### src/rtl/spu_simd_pipe.sv
// spu_simd_pipe: 128-bit SIMD execution pipe with two latency classes.
//   The result is computed when the instruction is accepted. It is written into
//   the slot of a shift line that matches its latency. Slot 0 drives the outputs.
//   Params : LANE_W (8/16/32), LAT_LOGIC (1..7), LAT_ARITH (1..7)
//   Inputs : clk, reset (async, active-high), in_valid, in_op[2:0], in_rt[6:0],
//            in_ra/in_rb/in_rc[127:0], flush
//   Outputs: in_ready (combinational), out_valid, out_rt[6:0], out_result[127:0],
//            busy
//   Macro  : SPU_SIMD_SAT_EN makes ADD/SFX saturate to the signed lane range.
//            When it is undefined, ADD/SFX wrap.
module spu_simd_pipe #(
    parameter int unsigned LANE_W    = 16,
    parameter int unsigned LAT_LOGIC = 1,
    parameter int unsigned LAT_ARITH = 3
) (
    input  logic         clk,
    input  logic         reset,
    input  logic         in_valid,
    output logic         in_ready,
    input  logic [2:0]   in_op,
    input  logic [6:0]   in_rt,
    input  logic [127:0] in_ra,
    input  logic [127:0] in_rb,
    input  logic [127:0] in_rc,
    input  logic         flush,
    output logic         out_valid,
    output logic [6:0]   out_rt,
    output logic [127:0] out_result,
    output logic         busy
);
    localparam int unsigned NL   = 128 / LANE_W;
    localparam int unsigned MAXL = (LAT_LOGIC > LAT_ARITH) ? LAT_LOGIC : LAT_ARITH;

    localparam logic [2:0] OP_ADD  = 3'd0;
    localparam logic [2:0] OP_SFX  = 3'd1;
    localparam logic [2:0] OP_AND  = 3'd2;
    localparam logic [2:0] OP_OR   = 3'd3;
    localparam logic [2:0] OP_XOR  = 3'd4;
    localparam logic [2:0] OP_SELB = 3'd5;
    localparam logic [2:0] OP_CGT  = 3'd6;
    localparam logic [2:0] OP_CEQ  = 3'd7;

    // Slot i holds the entry that is presented i edges from now.
    logic [MAXL-1:0] v_q, v_d;
    logic [6:0]      rt_q  [MAXL];
    logic [6:0]      rt_d  [MAXL];
    logic [127:0]    res_q [MAXL];
    logic [127:0]    res_d [MAXL];

    logic [127:0]      res_c;
    logic [2:0]        lat_sel_c;
    logic              coll_c;
    logic              accept_c;
    logic [LANE_W-1:0] a_c, b_c, lane_c;
    logic [LANE_W:0]   sum_c;

    // Per-lane and bitwise result datapath
    always_comb begin
        res_c  = '0;
        a_c    = '0;
        b_c    = '0;
        lane_c = '0;
        sum_c  = '0;
        for (int l = 0; l < NL; l++) begin
            a_c = in_ra[l*LANE_W +: LANE_W];
            b_c = in_rb[l*LANE_W +: LANE_W];
            // One extra sign bit per lane so the overflow can be seen
            if (in_op == OP_SFX) begin
                sum_c = {b_c[LANE_W-1], b_c} - {a_c[LANE_W-1], a_c};
            end else begin
                sum_c = {a_c[LANE_W-1], a_c} + {b_c[LANE_W-1], b_c};
            end
`ifdef SPU_SIMD_SAT_EN
            if (sum_c[LANE_W] != sum_c[LANE_W-1]) begin
                lane_c = sum_c[LANE_W] ? {1'b1, {(LANE_W-1){1'b0}}}
                                       : {1'b0, {(LANE_W-1){1'b1}}};
            end else begin
                lane_c = sum_c[LANE_W-1:0];
            end
`else
            lane_c = sum_c[LANE_W-1:0];
`endif
            case (in_op)
                OP_ADD, OP_SFX: res_c[l*LANE_W +: LANE_W] = lane_c;
                OP_CGT:  res_c[l*LANE_W +: LANE_W] = {LANE_W{$signed(a_c) > $signed(b_c)}};
                OP_CEQ:  res_c[l*LANE_W +: LANE_W] = {LANE_W{a_c == b_c}};
                default: res_c[l*LANE_W +: LANE_W] = '0;
            endcase
        end
        case (in_op)
            OP_AND:  res_c = in_ra & in_rb;
            OP_OR:   res_c = in_ra | in_rb;
            OP_XOR:  res_c = in_ra ^ in_rb;
            OP_SELB: res_c = (in_rc & in_rb) | (~in_rc & in_ra);
            default: ;
        endcase
    end

    // Issue control: refuse an op whose writeback slot would already be taken
    always_comb begin
        lat_sel_c = (in_op inside {OP_AND, OP_OR, OP_XOR, OP_SELB}) ? 3'(LAT_LOGIC)
                                                                    : 3'(LAT_ARITH);
        coll_c = 1'b0;
        // Slot i shifts into slot i-1, which an op with latency i writes.
        for (int i = 1; i < MAXL; i++) begin
            if (lat_sel_c == 3'(i) && v_q[i]) coll_c = 1'b1;
        end
        in_ready = ~flush & ~reset & ~coll_c;
        accept_c = in_valid & in_ready;
    end

    // Next state: shift toward slot 0, then insert the accepted op
    always_comb begin
        v_d = '0;
        for (int i = 0; i < MAXL; i++) begin
            rt_d[i]  = '0;
            res_d[i] = '0;
        end
        for (int i = 0; i < MAXL - 1; i++) begin
            v_d[i]   = v_q[i+1];
            rt_d[i]  = rt_q[i+1];
            res_d[i] = res_q[i+1];
        end
        for (int i = 0; i < MAXL; i++) begin
            if (accept_c && lat_sel_c == 3'(i + 1)) begin
                v_d[i]   = 1'b1;
                rt_d[i]  = in_rt;
                res_d[i] = res_c;
            end
        end
        if (flush) v_d = '0;
    end

    // Pipeline state register
    always_ff @(posedge clk or posedge reset) begin
        if (reset) begin
            v_q <= '0;
            for (int i = 0; i < MAXL; i++) begin
                rt_q[i]  <= '0;
                res_q[i] <= '0;
            end
        end else begin
            v_q <= v_d;
            for (int i = 0; i < MAXL; i++) begin
                rt_q[i]  <= rt_d[i];
                res_q[i] <= res_d[i];
            end
        end
    end

    assign out_valid  = v_q[0];
    assign out_rt     = rt_q[0];
    assign out_result = res_q[0];
    assign busy       = |v_q;

endmodule

### config.mk
export PLATFORM = ihp-sg13g2
export DESIGN_NAME = spu_simd_pipe
export DESIGN_NICKNAME = d
export VERILOG_FILES = /design/src/rtl/spu_simd_pipe.sv
export SDC_FILE = /design/constraint.sdc
export NUM_CORES = 2
export LEC_CHECK = 0
export BUFFER_PORTS_ARGS = -buffer_cell sg13g2_buf_4
export CAP_MARGIN = 5
export CORE_AREA = 35 35 425 428
export DETAILED_ROUTE_END_ITERATION = 7
export DIE_AREA = 0 0 460 463
export GPL_ROUTABILITY_DRIVEN = 0
export GPL_TIMING_DRIVEN = 0
export SYNTH_ARGS = -nofsm -noshare
export SYNTH_HDL_FRONTEND = slang
export SYNTH_SLANG_ARGS = --single-unit
### constraint.sdc
create_clock -name clk -period 11.8 [get_ports clk]
set_input_delay 2.36 -clock clk [delete_from_list [all_inputs] [get_ports clk]]
set_output_delay 2.36 -clock clk [all_outputs]
set_load 0.05 [all_outputs]
==> metrics.txt <==
share of layout cells above drive strength 1 under 10%; status finished with violations; largest net degree at the start of global routing 9; largest family of logic cells by synthesized area simple AND/OR/NAND/NOR gates; hpwl dp 228000 um; Peak supply drop roughly 1300 uV; Compound-Gate Fraction of Synth Area between 20% and 30%; Root Driver buf_16; H-tree levels 3; Critical Path RT roughly 12 ns; DR WL/cell between 40 and 50 um; setup_tns 0 ns; Mapped Cells approximately 4800; most frequent cells after synthesis buf_1, o21ai_1, a21oi_1; Crit path top cell by count buf_1; Max Buffers Root-to-Sink 3; CP arrival 6.79 ns; drt total wl around 270000 um; Pleak between 5000 and 6000 nW; total grt overflow 0; slew margin rel. a little under three quarters; Post-CTS Resized 0; Port Buffers 299; post-route setup slack 5.22 ns; Synth top area share between 30% and 40%; Simple-Gate Fraction of Synth Area around a quarter; Sink Count ~410; latest clock arrival within the worst-skew pair approximately 0.36 ns; hold_buf cts 0; Syn. warnings 1; max-cap viol count 0; initial drt markers ~5600; Power Density 57.4 mW/mm^2; initial antenna violation count 17; endpoints failing setup 0; GRT Total Usage ~16%; max-fanout violation count 1; slowest stage delay, CP 0.46 ns; post-synth cell types 37; CP cell instances buf_1, buf_2, buf_1, nor2_1, nand2_1, buf_1, buf_2, buf_1, buf_2, buf_1, buf_2, buf_1, buf_1, buf_1, nand2_1, a221oi_1, nor3_1, nor2_1, a21oi_1; top cells by area, synth dfrbpq_1, o21ai_1, a21oi_1; Slew Limit Fails 0; die area 0.213 mm^2; net count after synthesis about 5200; IO Count about 540; Final Power 4.03 mW; Hold Crit Class register to register; Final period util between 50% and 60%; Post CTS Setup Buffer Count 0; num rows 103; Clk pin slew, worst setup/hold paths 0.03 ns; reg2reg start v_q[1]$_DFF_PP0_; post-route ant nets 0; die width 460 um; f_max between 0.15 and 0.2 GHz; #FFs+latches synth 408; Final min period roughly 6.6 ns; skew final about 0.04 ns; Critical Path Start Type input port; total CTS buffers 60; failing checks DRC, fanout limit; Die Ht approximately 460 um; Synth Cell Area between 0.06 and 0.07 mm^2; worst slew pin tran between 0.7 and 0.8 ns; DR pass1 iterations 8; # DRC 2; Core ar. 0.152 mm^2; Tapcells 0; Initial Util 39.7%; most common cell in the netlist buf_1; Worst path slowest cell buf_1; vias in the first global route about 36000; Layout Nets a little under 6000; CTS tree done; P&R area growth vs syn 16.4%; post-synthesis sequential area ratio between 30 and 40%; first-pass GRT wire length 355000 um; worst hold start res_q[10]$_DFF_PP0_; CP startpoint in_op[2]; RSZ-0062 raised after global routing false; Synth area leader dfrbpq_1; crit-path max FO 8; xor/xnor share of the synthesized area between 3 and 4%; Hold Vio Cnt, Final 0; critical path class input port to register; Top FF cell, synth dfrbpq_1; Vias ~41000; pre-CTS WS 5.29 ns; Worst Setup End Kind register; Vias/cell 7.37; syn_area_per_cell approximately 13 um^2; multiplexer share of the synthesized area under 10%
-- cells by family after synthesis --
group           after synthesis
compound gates             1486
simple gates               1758
mux                          99
xor+xnor                    159
buf+inv                     905
flops                       408
-- registers in the layout (all words and copies together), names as in the netlist --
signal	count
res_q	256
out_result	128
v_q	3
rt_q	14
out_rt	7
-- cells in the final DEF (no fill, tap or decap), drive strengths merged --
cell type and count:
antennanp 12, nor4 44, buf 1439, a22oi 137
or4 9, xnor2 83, nor3 146, nor2 444
nand2b 113, mux2 99, o21ai 612, nand3 106
or2 82, inv 179, dfrbpq 408, nand3b 17
or3 33, a21o 84, a21oi 527, a221oi 126
nand4 27, and3 17, xor2 76, and4 11
and2 108, nor2b 109, nand2 492
-- through the flow --
step	cell area, um^2	instances	util, %	hold WS [ns]
floorplan	60300	4815	-	0.184
global placement	64600	5114	42.6	0.184
detailed placement	67200	5463	44.3	0.184
CTS	70100	5528	46.2	0.145
global route	70200	5539	46.2	0.160
finish	70200	5540	46.3	0.172
-- routing by layer --
layer	global-route usage, %	share of wire (%)	routed length, um
Metal5	1.55	3.5	9610
Metal4	4.37	15	41600
Metal3	26.2	44	122000
Metal2	32.3	37	101000
-- final cells by class --
class	instances	area, um^2
Inverter	179	976
Fill cell	9524	81600
Multi-Input combinational cell	3502	33600
Clock buffer	65	2950
Antenna cell	12	65.3
Buffer	726	5720
Sequential cell	408	20000
Timing Repair Buffer	648	6870
-- critical path, delay by kind of cell --
kind | cells | cell delay, ns
buffers and inverters | 12 | 3.16
and+or+nand+nor | 5 | 0.81
AOI/OAI and AO/OA | 2 | 0.36
-- path summary, 6_finish.rpt --
check / endpoint / slack, ns / cells after the start
min in group asynchronous: res_q[223]$_DFF_PP0_ / 2.77 / 4
worst min register to register: res_q[138]$_DFF_PP0_ / 0.17 / 0
worst min-delay path: res_q[138]$_DFF_PP0_ / 0.17 / 0
max in group asynchronous: res_q[29]$_DFF_PP0_ / 7.83 / 8
worst max register to register: out_result[6]$_DFF_PP0_ / 9.32 / 12
worst max-delay path: out_result[107]$_DFF_PP0_ / 5.22 / 19
-- power breakdown --
| group | internal (mW) | switching [mW] |
|---|---|---|
| Combinational | 0.292 | 0.568 |
| Sequential | 1.92 | 0.00489 |
| Clock | 0.798 | 0.434 |
Power figures use the tool's default switching activity.
